### config.mk
export PLATFORM = asap7
export DESIGN_NAME = csa_accumulate_matcher
export DESIGN_NICKNAME = d
export VERILOG_FILES = /design/src/rtl/csa_accumulate_matcher.sv
export SDC_FILE = /design/constraint.sdc
export NUM_CORES = 1
export LEC_CHECK = 0
export BUFFER_PORTS_ARGS = -buffer_cell BUFx4_ASAP7_75t_R
export CORE_ASPECT_RATIO = 1.5
export CORE_MARGIN = 0.75
export CORE_UTILIZATION = 60
export CORNER = BC
export CTS_BUF_LIST = BUFx16f_ASAP7_75t_R
export DETAILED_ROUTE_END_ITERATION = 10
export GPL_TIMING_DRIVEN = 0
export PLACE_DENSITY = 0.94
export SETUP_SLACK_MARGIN = 10.0
export SYNTH_ARGS = -nofsm -noshare
export SYNTH_HDL_FRONTEND = slang
export SYNTH_SLANG_ARGS = --single-unit
### constraint.sdc
# times in ps, capacitances in fF
create_clock -name clk -period 460 [get_ports clk]
set_input_delay 46 -clock clk [delete_from_list [all_inputs] [get_ports clk]]
set_output_delay 46 -clock clk [all_outputs]
set_load 10 [all_outputs]
### src/rtl/csa_accumulate_matcher.sv
// ---------------------------------------------------------------------------
// csa_accumulate_matcher
//
// Streaming accumulator whose running sum lives in carry-save form (a sum
// vector and a carry vector). Every accepted delta is folded in with a single
// 3:2 compressor layer, and the "does the new sum equal the target" question
// is answered with the carry-free (X+Y)==T identity. As a result, neither the
// update path nor the compare path contains a carry chain. A resolved copy of
// the sum is kept one cycle behind for observation.
// ---------------------------------------------------------------------------
module csa_accumulate_matcher #(
    parameter int WIDTH = 32,
    parameter int SEQ_W = 16
) (
    input  logic             clk,
    input  logic             rst,
    input  logic             cfg_load,
    input  logic [WIDTH-1:0] cfg_init,
    input  logic [WIDTH-1:0] cfg_target,
    input  logic             in_valid,
    output logic             in_ready,
    input  logic [WIDTH-1:0] in_delta,
    output logic             hit_valid,
    input  logic             hit_ready,
    output logic [SEQ_W-1:0] hit_seq,
    output logic [WIDTH-1:0] acc_value,
    output logic             running
);

    typedef enum logic {
        IDLE = 1'b0,
        RUN  = 1'b1
    } state_t;

    state_t           state_q;
    logic             running_q;
    logic [WIDTH-1:0] accSum_q;
    logic [WIDTH-1:0] accCarry_q;
    logic [WIDTH-1:0] target_q;
    logic [WIDTH-1:0] accValue_q;
    logic [SEQ_W-1:0] seq_q;
    logic [SEQ_W-1:0] hitSeq_q;
    logic             hitValid_q;

    logic             readyNow;
    logic             acceptNow;
    logic [WIDTH-1:0] sumNext_d;
    logic [WIDTH-1:0] carryNext_d;
    logic [SEQ_W-1:0] seqNext_d;
    logic [WIDTH-1:0] targetInv;
    logic [WIDTH-1:0] zVec;
    logic [WIDTH-1:0] kVec;
    logic             matchNow;

    // Handshake: a new delta may only enter while running and not loading,
    // and only when the hit slot is free or is being emptied in this cycle.
    // This is what guarantees that a pending hit is never overwritten.
    always_comb begin
        readyNow  = running_q & ~cfg_load & (~hitValid_q | hit_ready);
        acceptNow = in_valid & readyNow;
    end

    // One 3:2 compressor layer folds the delta into the carry-save pair.
    // The carry out of the MSB is dropped, which gives mod-2^WIDTH arithmetic.
    always_comb begin
        sumNext_d   = accSum_q ^ accCarry_q ^ in_delta;
        carryNext_d = {(accSum_q[WIDTH-2:0] & accCarry_q[WIDTH-2:0]) |
                       (accSum_q[WIDTH-2:0] & in_delta[WIDTH-2:0])   |
                       (accCarry_q[WIDTH-2:0] & in_delta[WIDTH-2:0]),
                       1'b0};
        seqNext_d   = seq_q + {{(SEQ_W-1){1'b0}}, 1'b1};
    end

    // Carry-free equality test. s+c == t holds exactly when s + c + ~t is all
    // ones. Compressing (s, c, ~t) into z plus a shifted carry k, that
    // all-ones condition reduces to z ^ k being all ones. No carry ripples.
    always_comb begin
        targetInv = ~target_q;
        zVec      = sumNext_d ^ carryNext_d ^ targetInv;
        kVec      = {(sumNext_d[WIDTH-2:0] & carryNext_d[WIDTH-2:0]) |
                     ((sumNext_d[WIDTH-2:0] | carryNext_d[WIDTH-2:0]) &
                      targetInv[WIDTH-2:0]),
                     1'b0};
        matchNow  = &(zVec ^ kVec);
    end

    // Control FSM and all datapath state in one register block. A load
    // (allowed in any state) reseeds the accumulator and drops any pending
    // hit. Otherwise, an accepted delta advances the sum and the sequence
    // number, and the hit slot is either refilled by a match or emptied by
    // the consumer.
    always_ff @(posedge clk or posedge rst) begin
        if (rst) begin
            state_q    <= IDLE;
            running_q  <= 1'b0;
            accSum_q   <= '0;
            accCarry_q <= '0;
            target_q   <= '0;
            accValue_q <= '0;
            seq_q      <= '0;
            hitSeq_q   <= '0;
            hitValid_q <= 1'b0;
        end else begin
            accValue_q <= accSum_q + accCarry_q;
            if (cfg_load) begin
                state_q    <= RUN;
                running_q  <= 1'b1;
                accSum_q   <= cfg_init;
                accCarry_q <= '0;
                target_q   <= cfg_target;
                seq_q      <= '0;
                hitValid_q <= 1'b0;
            end else begin
                case (state_q)
                    IDLE: begin
                        running_q <= 1'b0;
                    end
                    RUN: begin
                        running_q <= 1'b1;
                        if (acceptNow) begin
                            accSum_q   <= sumNext_d;
                            accCarry_q <= carryNext_d;
                            seq_q      <= seqNext_d;
                        end
                        if (acceptNow && matchNow) begin
                            hitValid_q <= 1'b1;
                            hitSeq_q   <= seqNext_d;
                        end else if (hit_ready) begin
                            hitValid_q <= 1'b0;
                        end
                    end
                    default: begin
                        state_q   <= IDLE;
                        running_q <= 1'b0;
                    end
                endcase
            end
        end
    end

    // Outputs come straight from registers, except in_ready, which is the
    // combinational handshake term.
    always_comb begin
        in_ready  = readyNow;
        hit_valid = hitValid_q;
        hit_seq   = hitSeq_q;
        acc_value = accValue_q;
        running   = running_q;
    end

endmodule

# Yosys cells after proc, flatten, opt, wreduce, memory -nomap -nowiden

Cells that the tools add are included.

Logic and storage cells: 56
Memory bits (writable): 0
Latch bits: 0
Memories kept: 0
Memory bits (read-only): 0
Input port bits: 101
Flip-flop bits (word level): 163

$add $sub $neg: 2
Equality and inequality tests: 0
Mux-type cells: 15
Multipliers: 0
Div/mod/pow operators: 0
Magnitude comparators: 0
Bitwise operators: 22
Shifts and indexed selects: 0
Reduce and logical (&&, ||, !) cells: 8

Operators by type and width:

| kind                  | count |
|---|---|
| $mux 32               | 6 |
| $xor 32x32->32        | 5 |
| $and 31x31->31        | 5 |
| $or 31x31->31         | 4 |
| $mux 16               | 3 |
| $add 32x32->32        | 1 |
| $not 32->32           | 1 |
| $reduce_and 32->1     | 1 |
| $add 16x1->16 const B | 1 |
| $mux 1                | 5 |
| $reduce_and 2->1      | 2 |
| $reduce_bool 2->1     | 2 |
| $and 1x1->1           | 3 |
| $not 1->1             | 3 |
| $reduce_and 3->1      | 1 |
| $reduce_bool 3->1     | 1 |
| $pmux 1 s2            | 1 |
| $logic_and 1x1->1     | 1 |
| $or 1x1->1            | 1 |

# Logic depth before layout (Yosys ltp)

Gate-level depths: netlist of run 1.

Word-level depth: 12
Gate-level depth with buffers: 13
Mapped depth without buffers: 11

# Least setup slack after synthesis of run 1

No wires, ideal clock.

Path type: reg-to-reg
From: reg accSum_q[11]
To: reg hitSeq_q[14] (netlist: hit_seq[14])
Period minus slack after synthesis: 407.0 ps
Required time: 444.4 ps
Library setup time: 15.6 ps
Cell stages (with the launch flop): 14
Slack: 53.0 ps
Buffers on the path: 2
Data arrival time: 391.5 ps
Path through: DFFASRHQNx1 -> INVx1 -> FAx1 -> INVx1 -> FAx1 -> OAI22x1 -> AO221x1 -> OR5x1 -> OR4x1 -> OR5x1 -> BUFx2 -> BUFx2 -> AO21x1 -> OAI22x1

Cells in the longest elaborated chain, start to end: 10
Elaborated cells between the ends (all ways): 16
Those cells by class: bitwise: 13; reduce/logical: 3

Ends and longest elaborated chain:

| element                           | line   | RTL |
|---|---|---|
| start, declared                   | 37     | `logic [WIDTH-1:0] accSum_q;` |
| start signal, assigned            | 108    | `accSum_q <= cfg_init;` |
| start signal, assigned            | 121    | `accSum_q <= sumNext_d;` |
| $and 31x31->31 (on tied branches) | 67, 68 |  |
| $or 31x31->31                     | 67     | `carryNext_d = {(accSum_q[WIDTH-2:0] & accCarry_q[WIDTH-2:0]) \|` |
| $or 31x31->31                     | 68     | `(accSum_q[WIDTH-2:0] & in_delta[WIDTH-2:0]) \|` |
| $or 31x31->31                     | 81     | `((sumNext_d[WIDTH-2:0] \| carryNext_d[WIDTH-2:0]) &` |
| $and 31x31->31                    | 81     |  |
| $or 31x31->31                     | 80     | `kVec = {(sumNext_d[WIDTH-2:0] & carryNext_d[WIDTH-2:0]) \|` |
| $xor 32x32->32 *                  | 84     | `matchNow = &(zVec ^ kVec);` |
| $reduce_and 32->1 *               | 84     |  |
| $logic_and 1x1->1 *               | 125    | `if (acceptNow && matchNow) begin` |
| $reduce_and 3->1 (no line) *      | --     |  |
| end signal, assigned              | 127    | `hitSeq_q <= seqNext_d;` |
| end, declared                     | 42     | `logic [SEQ_W-1:0] hitSeq_q;` |

Mark *: on every way between the ends. The rest lies on a longest branch, timed or not.
A chain may end at the register's enable or synchronous reset.

# Final worst setup path of run 1

From: reg accSum_q[22]
To: reg hitSeq_q[14] (netlist: hit_seq[14])

Same word-level chain as after synthesis.

==> flow_summary.yaml, run 1 <==
status:
  status: "completed"
timing:
  finalHoldViolCount: 0
  fin_worst_skew_ps: 5.35
  finalSetupViolCount: 0
  finalCritPeriodShare: 0.960
  setup_ws_ps: 18.3
  finalSetupTns_ps: 0
  max_freq_ghz: 2.26
  tightest_slew_ps: 157
  drv_slew: 0
  whs_ps: 14.2
  relSlewSlack: 0.509
  min_period_ps: 442
  rsz0062_at_grt: "false"
clocking:
  numClockSinks: 162
  cts_tree: "built"
  cts-resized-gates: 0
  numCtsBuffers: 17
  htreeDepth: 4
  clock_tree.root_cell: "BUFx16f"
  path_clk_slew_ps: 10
  max-clock-path-buffers: 2
  clk_latency_ps: 50
hold_path:
  hold_end: "accSum_q[3]$_DFFE_PP0P_"
  hold_path.class: "primary input to register"
  min-delay-start: "cfg_init[3]"
  hold_depth: 2
yosys:
  synth.distinct_cells: 42
  synthFlopType: "DFFASRHQNx1"
  synthTopCellsByArea: "DFFASRHQNx1 39%, FAx1 7.6%, OA21x2 6.6%"
  yosysTopAreaCellShare: 0.387
  ys_ff_latch: 162
  synthArstFlopShare: 1.00
  yosysSeqAreaShare: 0.387
  synth_cells: 1082
  syn_area_per_cell_um2: 0.147
  syn-cell-area_um2: 159
  synth_area_leader_cell: "DFFASRHQNx1"
  synth_warnings: 1
die:
  boundaryPins: 152
  die_y_um: 21.4
  die_width_um: 14.8
  row_count: 73
  initial_core_util: 0.608
  core_region_area_um2: 261
  dieArea_um2: 316
routing:
  wl_um: 3790
  drt_iter0_drc: 258
  m2_length_um: 948
  wl_per_cell_um: 2.40
  postRouteAntennaNets: 0
  wl_m4_um: 489
  vias: 11671
  vias_per_cell: 7.39
  wl_m3_um: 2160
  drc_errors: 0
  firstDrtPassIters: 4
pwr:
  power_density_nw_per_um2: 12500
  totalPowerFinal_uw: 2410
  p_leak_uw: 0.109
  ir_drop_uv: 5060
global_route:
  grt_pass1_vias: 11309
  grt_max_degree: 58
  grt-ovfl-total: 0
  grt_pass1_wl_um: 5810
  grtUsageTotal: 0.150
placed_design:
  port_buffers: 150
  gp_congestion: 0.668
  pre_cts_slack_ps: 8.87
  dp_hpwl_um: 2990
critical_path:
  cp_max_fo: 10
  cp_cell_sequence: "FAx1 -> FAx1 -> INVx1 -> AO221x1 -> OR5x1 -> OR4x1 -> OR5x1 -> BUFx2 -> BUFx2 -> AO21x1 -> OAI22x1"
  r2r_start: "accSum_q[22]$_DFFE_PP0P_"
  crit_type: "register to register"
  cp_data_arrival_time_ps: 473
  crit_slowest_cell: "FAx1"
  r2r_cells: 11
  cpPeakStageDelay_ps: 69
  endpoint_kind: "register"
  cp-start-kind: "register"
  crit_required_ps: 491
  rrSetupSlack_ps: 18
  timing.rr.end: "hit_seq[14]$_DFFE_PP0P_"
layout:
  utilization: 0.740
  layout_common_cells: "162 x DFFASRHQNx1, 162 x TIEHIx1, 152 x INVx1, 150 x BUFx4, 103 x OA21x2"
  antenna_cells: 0
  area_growth_pct: 21.7
  fin_nets: 1583
  layout-drive-gt1-share: 0.395
flow_run:
  max-cap-violations: 0
==> registers in the layout (all words and copies together), names as in the netlist <==
name	count
accCarry_q	31
accSum_q	32
acc_value	32
hit_seq	16
hit_valid	1
running	1
seq_q	16
state_q	1
target_q	32
==> per-layer routing <==
layer  part of all wire  track usage
M7                    0            0
M6              0.00026            0
M5                0.051       0.0502
M4                 0.13       0.0345
M3                 0.57        0.353
M2                 0.25        0.290
==> through the flow <==
step	instances	area (um^2)
after detailed placement	1541	186
final	1580	193
after CTS	1574	192
after floorplan	1243	166
after global placement	1539	185
after global routing	1580	193
==> critical path, delay by kind of cell (launching register included) <==
family	cells	cell delay [ps]
simple gates	3	97
fa+ha+maj	2	131
flops	1	61
buf+inv	3	71
compound gates	3	60
==> layout make-up <==
type	count	area (um^2)
Buffer	47	3.63
Clock buffer	17	5.45
Clock inverter	13	0.904
Fill cell	1114	67.8
Inverter	152	6.68
Multi-Input combinational cell	720	86.9
Sequential cell	162	61.4
Tap cell	146	4.26
Tie cell	162	7.09
Timing Repair Buffer	161	16.7
==> report_power, final <==
group	internal, uW	switching [uW]
registers	557	92.3
logic	550	623
clock network	350	236
==> what timing repair did <==
action,4_1_cts,5_1_grt
gates cloned,0,0
pin swaps,2,6
setup buffers,3,6
hold buffers,0,0
setup endpoints to repair,1,12
==> synthesized netlist by cell type, types with 4 or more instances <==
master / count
AND3x1: 10
OA21x2: 103
OR5x1: 12
OR3x1: 22
INVx1: 152
OAI22x1: 21
AND2x2: 35
MAJx2: 32
AND4x1: 5
AO221x1: 6
AO21x1: 56
OAI21x1: 53
AO22x1: 8
BUFx2: 43
DFFASRHQNx1: 162
AOI21x1: 14
XNOR2x2: 39
OA31x2: 4
XOR2x2: 53
NOR2x1: 26
OR4x1: 11
OA211x2: 20
OR2x2: 30
NAND2x1: 79
FAx1: 59
==> worst max-delay path by stage <==
stage | startpoint | end | slack [ps] | cells past startpoint
3_3_place_gp | rst | acc_value[8]$_DFF_PP0_ | 10 | 2
6_report | accSum_q[22]$_DFFE_PP0P_ | hit_seq[14]$_DFFE_PP0P_ | 18 | 11
3_5_place_dp | accSum_q[10]$_DFFE_PP0P_ | hit_seq[14]$_DFFE_PP0P_ | 9 | 10
2_1_floorplan | accSum_q[11]$_DFFE_PP0P_ | hit_seq[14]$_DFFE_PP0P_ | 53 | 13
5_1_grt | accSum_q[11]$_DFFE_PP0P_ | hit_seq[14]$_DFFE_PP0P_ | 12 | 14
4_1_cts | accSum_q[25]$_DFFE_PP0P_ | hit_seq[14]$_DFFE_PP0P_ | 15 | 11
==> cell families (layout without fill, tap and decap cells) <==
group	Yosys count	in the layout	synth area share
buffers and inverters	199	390	0.0648
xor gates and xnor gates	93	93	0.0941
DFF	162	162	0.387
AOI/OAI and AO/OA	299	299	0.215
other	1	162	0.000276
adders and majority gates	91	91	0.102
and+or+nand+nor	237	237	0.136
No activity file was read; power rests on OpenSTA's default activity.
==> inputs of run 2 (changes only) <==
CORE_ASPECT_RATIO = unset   (was 1.5)
CORE_UTILIZATION = 61   (was 60)
CTS_BUF_LIST = BUFx8_ASAP7_75t_R   (was BUFx16f_ASAP7_75t_R)
PLACE_DENSITY = 0.95   (was 0.94)
==> run 2 against run 1 <==
Power down 8.4%. Die area shrank 1.8%. Highest routed layer unchanged. Final cell count is 1.9% lower. Largest power group unchanged. Critical path depth rose by 3. First-iteration DRC count rose by 29%. Combinational power is essentially flat. Maximum frequency rose by 0.46%.
==> flow_summary.yaml, run 2 (synthesized netlist as in run 1, its figures left out) <==
timing:
  rsz0062_at_grt: "false"
  min_period_ps: 440
  tightest_slew_ps: 106
  max_freq_ghz: 2.27
  fin_worst_skew_ps: 3.97
  finalSetupTns_ps: 0
  relSlewSlack: 0.670
  finalCritPeriodShare: 0.956
  drv_slew: 0
  finalSetupViolCount: 0
  finalHoldViolCount: 0
layout:
  post-route-cell-area_um2: 190
  layout-drive-gt1-share: 0.395
  fin_nets: 1581
  layout_common_cells: "162 x DFFASRHQNx1, 162 x TIEHIx1, 152 x INVx1, 150 x BUFx4, 103 x OA21x2"
  area_growth_pct: 19.8
  antenna_cells: 0
clocking:
  postCtsHoldBufs: 0
  max-clock-path-buffers: 2
  cts_tree: "built"
  clk_latency_ps: 50
  numClockSinks: 162
  clock_tree.root_cell: "BUFx8"
  numCtsBuffers: 17
  path_clk_slew_ps: 15
  cts-resized-gates: 0
  htreeDepth: 4
routing:
  vias_per_cell: 7.47
  firstDrtPassIters: 4
  wl_per_cell_um: 2.38
  postRouteAntennaNets: 0
  drc_errors: 0
  wl_um: 3680
  vias: 11578
  drt_iter0_drc: 333
critical_path:
  path_delay_family: "buffers and inverters"
  crit_type: "register to register"
  crit_slowest_cell: "FAx1"
  crit_buf_inv: 6
  cp_cell_sequence: "INVx1 -> FAx1 -> INVx1 -> FAx1 -> BUFx3 -> INVx1 -> AO221x1 -> OR5x1 -> OR4x1 -> OR5x1 -> BUFx2 -> BUFx2 -> AO21x1 -> OAI22x1"
  cp_common_cell: "INVx1"
  crit_required_ps: 494
  r2r_start: "accSum_q[27]$_DFFE_PP0P_"
  endpoint_kind: "register"
  cp_data_arrival_time_ps: 473
  cp-start-kind: "register"
  cp_max_fo: 10
  critPathLaunch: "accSum_q[27]$_DFFE_PP0P_"
  cpPeakStageDelay_ps: 64
status:
  status: "completed"
die:
  row_count: 59
  die_width_um: 17.6
  boundaryPins: 152
  core_region_area_um2: 256
  die_y_um: 17.6
  dieArea_um2: 311
  initial_core_util: 0.619
placed_design:
  dp_hpwl_um: 2870
  port_buffers: 150
  gp_congestion: 0.616
  placed_cell_area_um2: 185
global_route:
  grt_pass1_vias: 10831
  grt-ovfl-total: 0
  grt_pass1_wl_um: 5660
  grt_use_m3: 0.321
  grtUsageTotal: 0.147
  grt.busiest_layer: "M2"
  grt_max_degree: 51
  gr-usage-m4: 0.0416
  grt_use_m2: 0.324
pwr:
  ir_drop_uv: 6640
  p_leak_uw: 0.106
  power_density_nw_per_um2: 11600
flow_run:
  max-cap-violations: 0
hold_path:
  hold_path.class: "primary input to register"
  min-delay-start: "cfg_init[10]"
-- run 2: what timing repair did --
item,in CTS,in global routing
setup buffers,3,3
pin swaps,2,2
cloned,0,0
endpoints found under the setup margin,1,7
hold endpoints to repair,0,0
-- run 2: stage by stage --
| step | hold WS [ps] | worst slack [ps] | util | power (uW) | cells |
|---|---|---|---|---|---|
| 6_report | 11.9 | 20.3 | 0.741 | 2200 | 1550 |
| 3_5_place_dp | 39.5 | 10.8 | 0.723 | 1790 | 1514 |
| 5_1_grt | 10.3 | 12.8 | 0.741 | 2250 | 1550 |
| 2_1_floorplan | 37.3 | 53.0 | - | 1580 | 1243 |
| 3_3_place_gp | 39.3 | 8.90 | 0.719 | 1770 | 1511 |
| 4_1_cts | 11.3 | 19.3 | 0.740 | 2180 | 1547 |
-- run 2: final timing paths --
| check | cells after the start | slack (ps) | endpoint |
|---|---|---|---|
| worst max-delay path | 14 | 20 | hit_seq[14]$_DFFE_PP0P_ |
| worst min-delay path | 2 | 12 | accSum_q[10]$_DFFE_PP0P_ |
| worst max register to register | 14 | 20 | hit_seq[14]$_DFFE_PP0P_ |
| worst min register to register | 1 | 39 | acc_value[0]$_DFF_PP0_ |
| max in group asynchronous | 5 | 321 | accSum_q[14]$_DFFE_PP0P_ |
| min in group asynchronous | 2 | 13 | hit_seq[10]$_DFFE_PP0P_ |
-- run 2: power by group --
part           switching, uW  total, uW  leakage [uW]  internal, uW
logic                    614       1160        0.0840           545
registers               92.8        648        0.0189           555
clock network            201        398       0.00341           196
-- run 2: per-layer routing --
metal  share of wire  vias to the layer above  routed length, um
M2              0.27                     6231               1000
M1                 -                     3984                  -
M6            0.0011                        0                  4
M7                 0                        -                  0
M5             0.033                        8                121
M4              0.16                      159                606
M3              0.53                     1196               1950
-- run 2: worst register-to-register path: stages (launching register included) --
cell and delay (ps):
DFFASRHQNx1 57, INVx1 19, FAx1 64, INVx1 21
FAx1 34, BUFx3 19, INVx1 8, AO221x1 20
OR5x1 32, OR4x1 27, OR5x1 34, BUFx2 21
BUFx2 31, AO21x1 24, OAI22x1 11
-- run 2: cell type report --
cell class / instances / area [um^2]
multi-input cells: 720 / 86.9
fillers: 1108 / 66.3
flip-flops and latches: 162 / 61.4
repair buffers: 159 / 16.8
tie cells: 162 / 7.09
inverters: 152 / 6.68
plain buffers: 47 / 3.63
well taps: 118 / 3.44
clock buffers: 19 / 3.32
clock inverters: 11 / 0.787
==> inputs of run 3 (changes only) <==
CORE_UTILIZATION = 50   (was 61)
PLACE_DENSITY = 0.83   (was 0.95)
REMOVE_ABC_BUFFERS = 1   (was unset)
==> run 3 against run 2 <==
Sequential share of layout area increased by 0.11 points. Combinational power about the same. Wire length decreased by 8.6%. Via count decreased by 3.3%. Setup slack improved by 7.1 ps. Core utilization decreased by 13 points. Critical path depth decreased by 5. First-iteration DRC count decreased by 9.9%.
==> flow_summary.yaml, run 3 (synthesized netlist as in run 1, its figures left out) <==
critical_path:
  rrSetupSlack_ps: 27
  cpPeakStageDelay_ps: 64
  cp_num_cells: 9
  timing.rr.end: "hit_seq[8]$_DFFE_PP0P_"
  crit_type: "register to register"
  cp_common_cell: "FAx1"
  critPathLaunch: "accSum_q[7]$_DFFE_PP0P_"
  cp_cell_sequence: "FAx1 -> INVx1 -> FAx1 -> AND2x2 -> OR4x1 -> OR5x1 -> OR5x2 -> INVx3 -> OA21x2"
  crit_required_ps: 498
  r2r_start: "accSum_q[7]$_DFFE_PP0P_"
  cp_data_arrival_time_ps: 470
  path_delay_family: "simple AND/OR/NAND/NOR gates"
  endpoint_kind: "register"
  cp_max_fo: 13
  cp-start-kind: "register"
  r2r_cells: 9
  endpoint: "hit_seq[8]$_DFFE_PP0P_"
  crit_slowest_cell: "FAx1"
  crit_buf_inv: 2
layout:
  layout_common_cells: "162 x DFFASRHQNx1, 162 x TIEHIx1, 151 x BUFx4, 149 x INVx1, 103 x OA21x2"
  layout-drive-gt1-share: 0.381
  fillerInstances: 1516
  fin_nets: 1543
  antenna_cells: 0
  area_growth_pct: 19.4
  fin_cells: 1526
timing:
  finalCritPeriodShare: 0.940
  fin_worst_skew_ps: 4.87
  setup_ws_ps: 27.4
  drv_slew: 0
  min_period_ps: 433
  finalHoldViolCount: 0
  finalSetupViolCount: 0
  tightest_slew_ps: 203
  relSlewSlack: 0.365
  max_freq_ghz: 2.31
  finalSetupTns_ps: 0
  rsz0062_at_grt: "false"
  whs_ps: 11.8
routing:
  vias: 11198
  drc_errors: 0
  firstDrtPassIters: 4
  wl_per_cell_um: 2.21
  vias_per_cell: 7.34
  postRouteAntennaNets: 0
  wl_um: 3370
  drt_iter0_drc: 300
die:
  die_width_um: 19.3
  dieArea_um2: 373
  die_y_um: 19.3
  row_count: 65
  core_region_area_um2: 312
  initial_core_util: 0.509
  boundaryPins: 152
clocking:
  cts_tree: "built"
  path_clk_slew_ps: 16
  clock_tree.root_cell: "BUFx8"
  postCtsHoldBufs: 0
  max-clock-path-buffers: 2
  numCtsBuffers: 17
  htreeDepth: 4
  numClockSinks: 162
  clk_latency_ps: 51
global_route:
  grtUsageTotal: 0.110
  grt_max_degree: 63
  grt_pass1_vias: 10490
  grt-ovfl-total: 0
  grt_pass1_wl_um: 5170
placed_design:
  dp_hpwl_um: 2510
  dp_cells: 1482
  port_buffers: 151
  gp_congestion: 0.621
  pre_cts_slack_ps: -60.4
status:
  status: "completed"
pwr:
  ir_drop_uv: 3940
  power_density_nw_per_um2: 11800
  p_leak_uw: 0.105
hold_path:
  hold_path.class: "primary input to register"
flow_run:
  max-cap-violations: 0
## run 3: cell types whose count changed in the layout (fill, tap and decap cells not counted), sizes merged
cell,change
BUF,-40
CKINVDC,+4
INV,-1
OR5,+1
## run 3: repair_timing
action,4_1_cts,5_1_grt
setup buffers,9,2
setup endpoints to repair,16,8
pin swaps,6,2
gates resized for setup,2,1
cloned,0,1
## run 3: final cells by class
type | count | area, um^2 | share of cell area
tap | 130 | 3.79 | 0.0200
sequential | 162 | 61.4 | 0.324
timing repair buffer | 167 | 18.0 | 0.0949
multi-input combinational | 721 | 87.0 | 0.459
tie | 162 | 7.09 | 0.0374
clock inverter | 14 | 2.23 | 0.0118
inverter | 152 | 6.72 | 0.0355
clock buffer | 18 | 3.15 | 0.0166
## run 3: worst min path at each step
stage                     depth (start not counted)  slack, ps                     from                       end
after CTS                                         2         11              cfg_init[3]   accSum_q[3]$_DFFE_PP0P_
after global routing                              2          9             cfg_init[19]  accSum_q[19]$_DFFE_PP0P_
final                                             2         12             cfg_init[19]  accSum_q[19]$_DFFE_PP0P_
after floorplan                                   1         37  hit_seq[14]$_DFFE_PP0P_   hit_seq[14]$_DFFE_PP0P_
after detailed placement                          1         39  hit_seq[14]$_DFFE_PP0P_   hit_seq[14]$_DFFE_PP0P_
after global placement                            1         38  hit_seq[14]$_DFFE_PP0P_   hit_seq[14]$_DFFE_PP0P_
## run 3: per-stage QoR
| step | util | power, uW | cell area [um^2] |
|---|---|---|---|
| 6_report | 0.607 | 2240 | 189 |
| 3_5_place_dp | 0.587 | 1780 | 183 |
| 5_1_grt | 0.607 | 2300 | 189 |
| 2_1_floorplan | - | 1580 | 162 |
| 4_1_cts | 0.606 | 2230 | 189 |
| 3_3_place_gp | 0.581 | 1780 | 181 |
## run 3: power by group
part | total [uW] | leakage, uW | internal [uW] | switching, uW
Clock | 433 | 0.00388 | 200 | 232
Sequential | 653 | 0.0189 | 554 | 99.2
Combinational | 1150 | 0.0823 | 549 | 600
Total | 2240 | 0.105 | 1300 | 932
## run 3: per-layer routing
layer / track usage / wire [um]
M2: 0.250 / 1140
M3: 0.230 / 1720
M4: 0.0244 / 352
M5: 0.0373 / 156
M6: 0 / 1
M7: 0 / 0
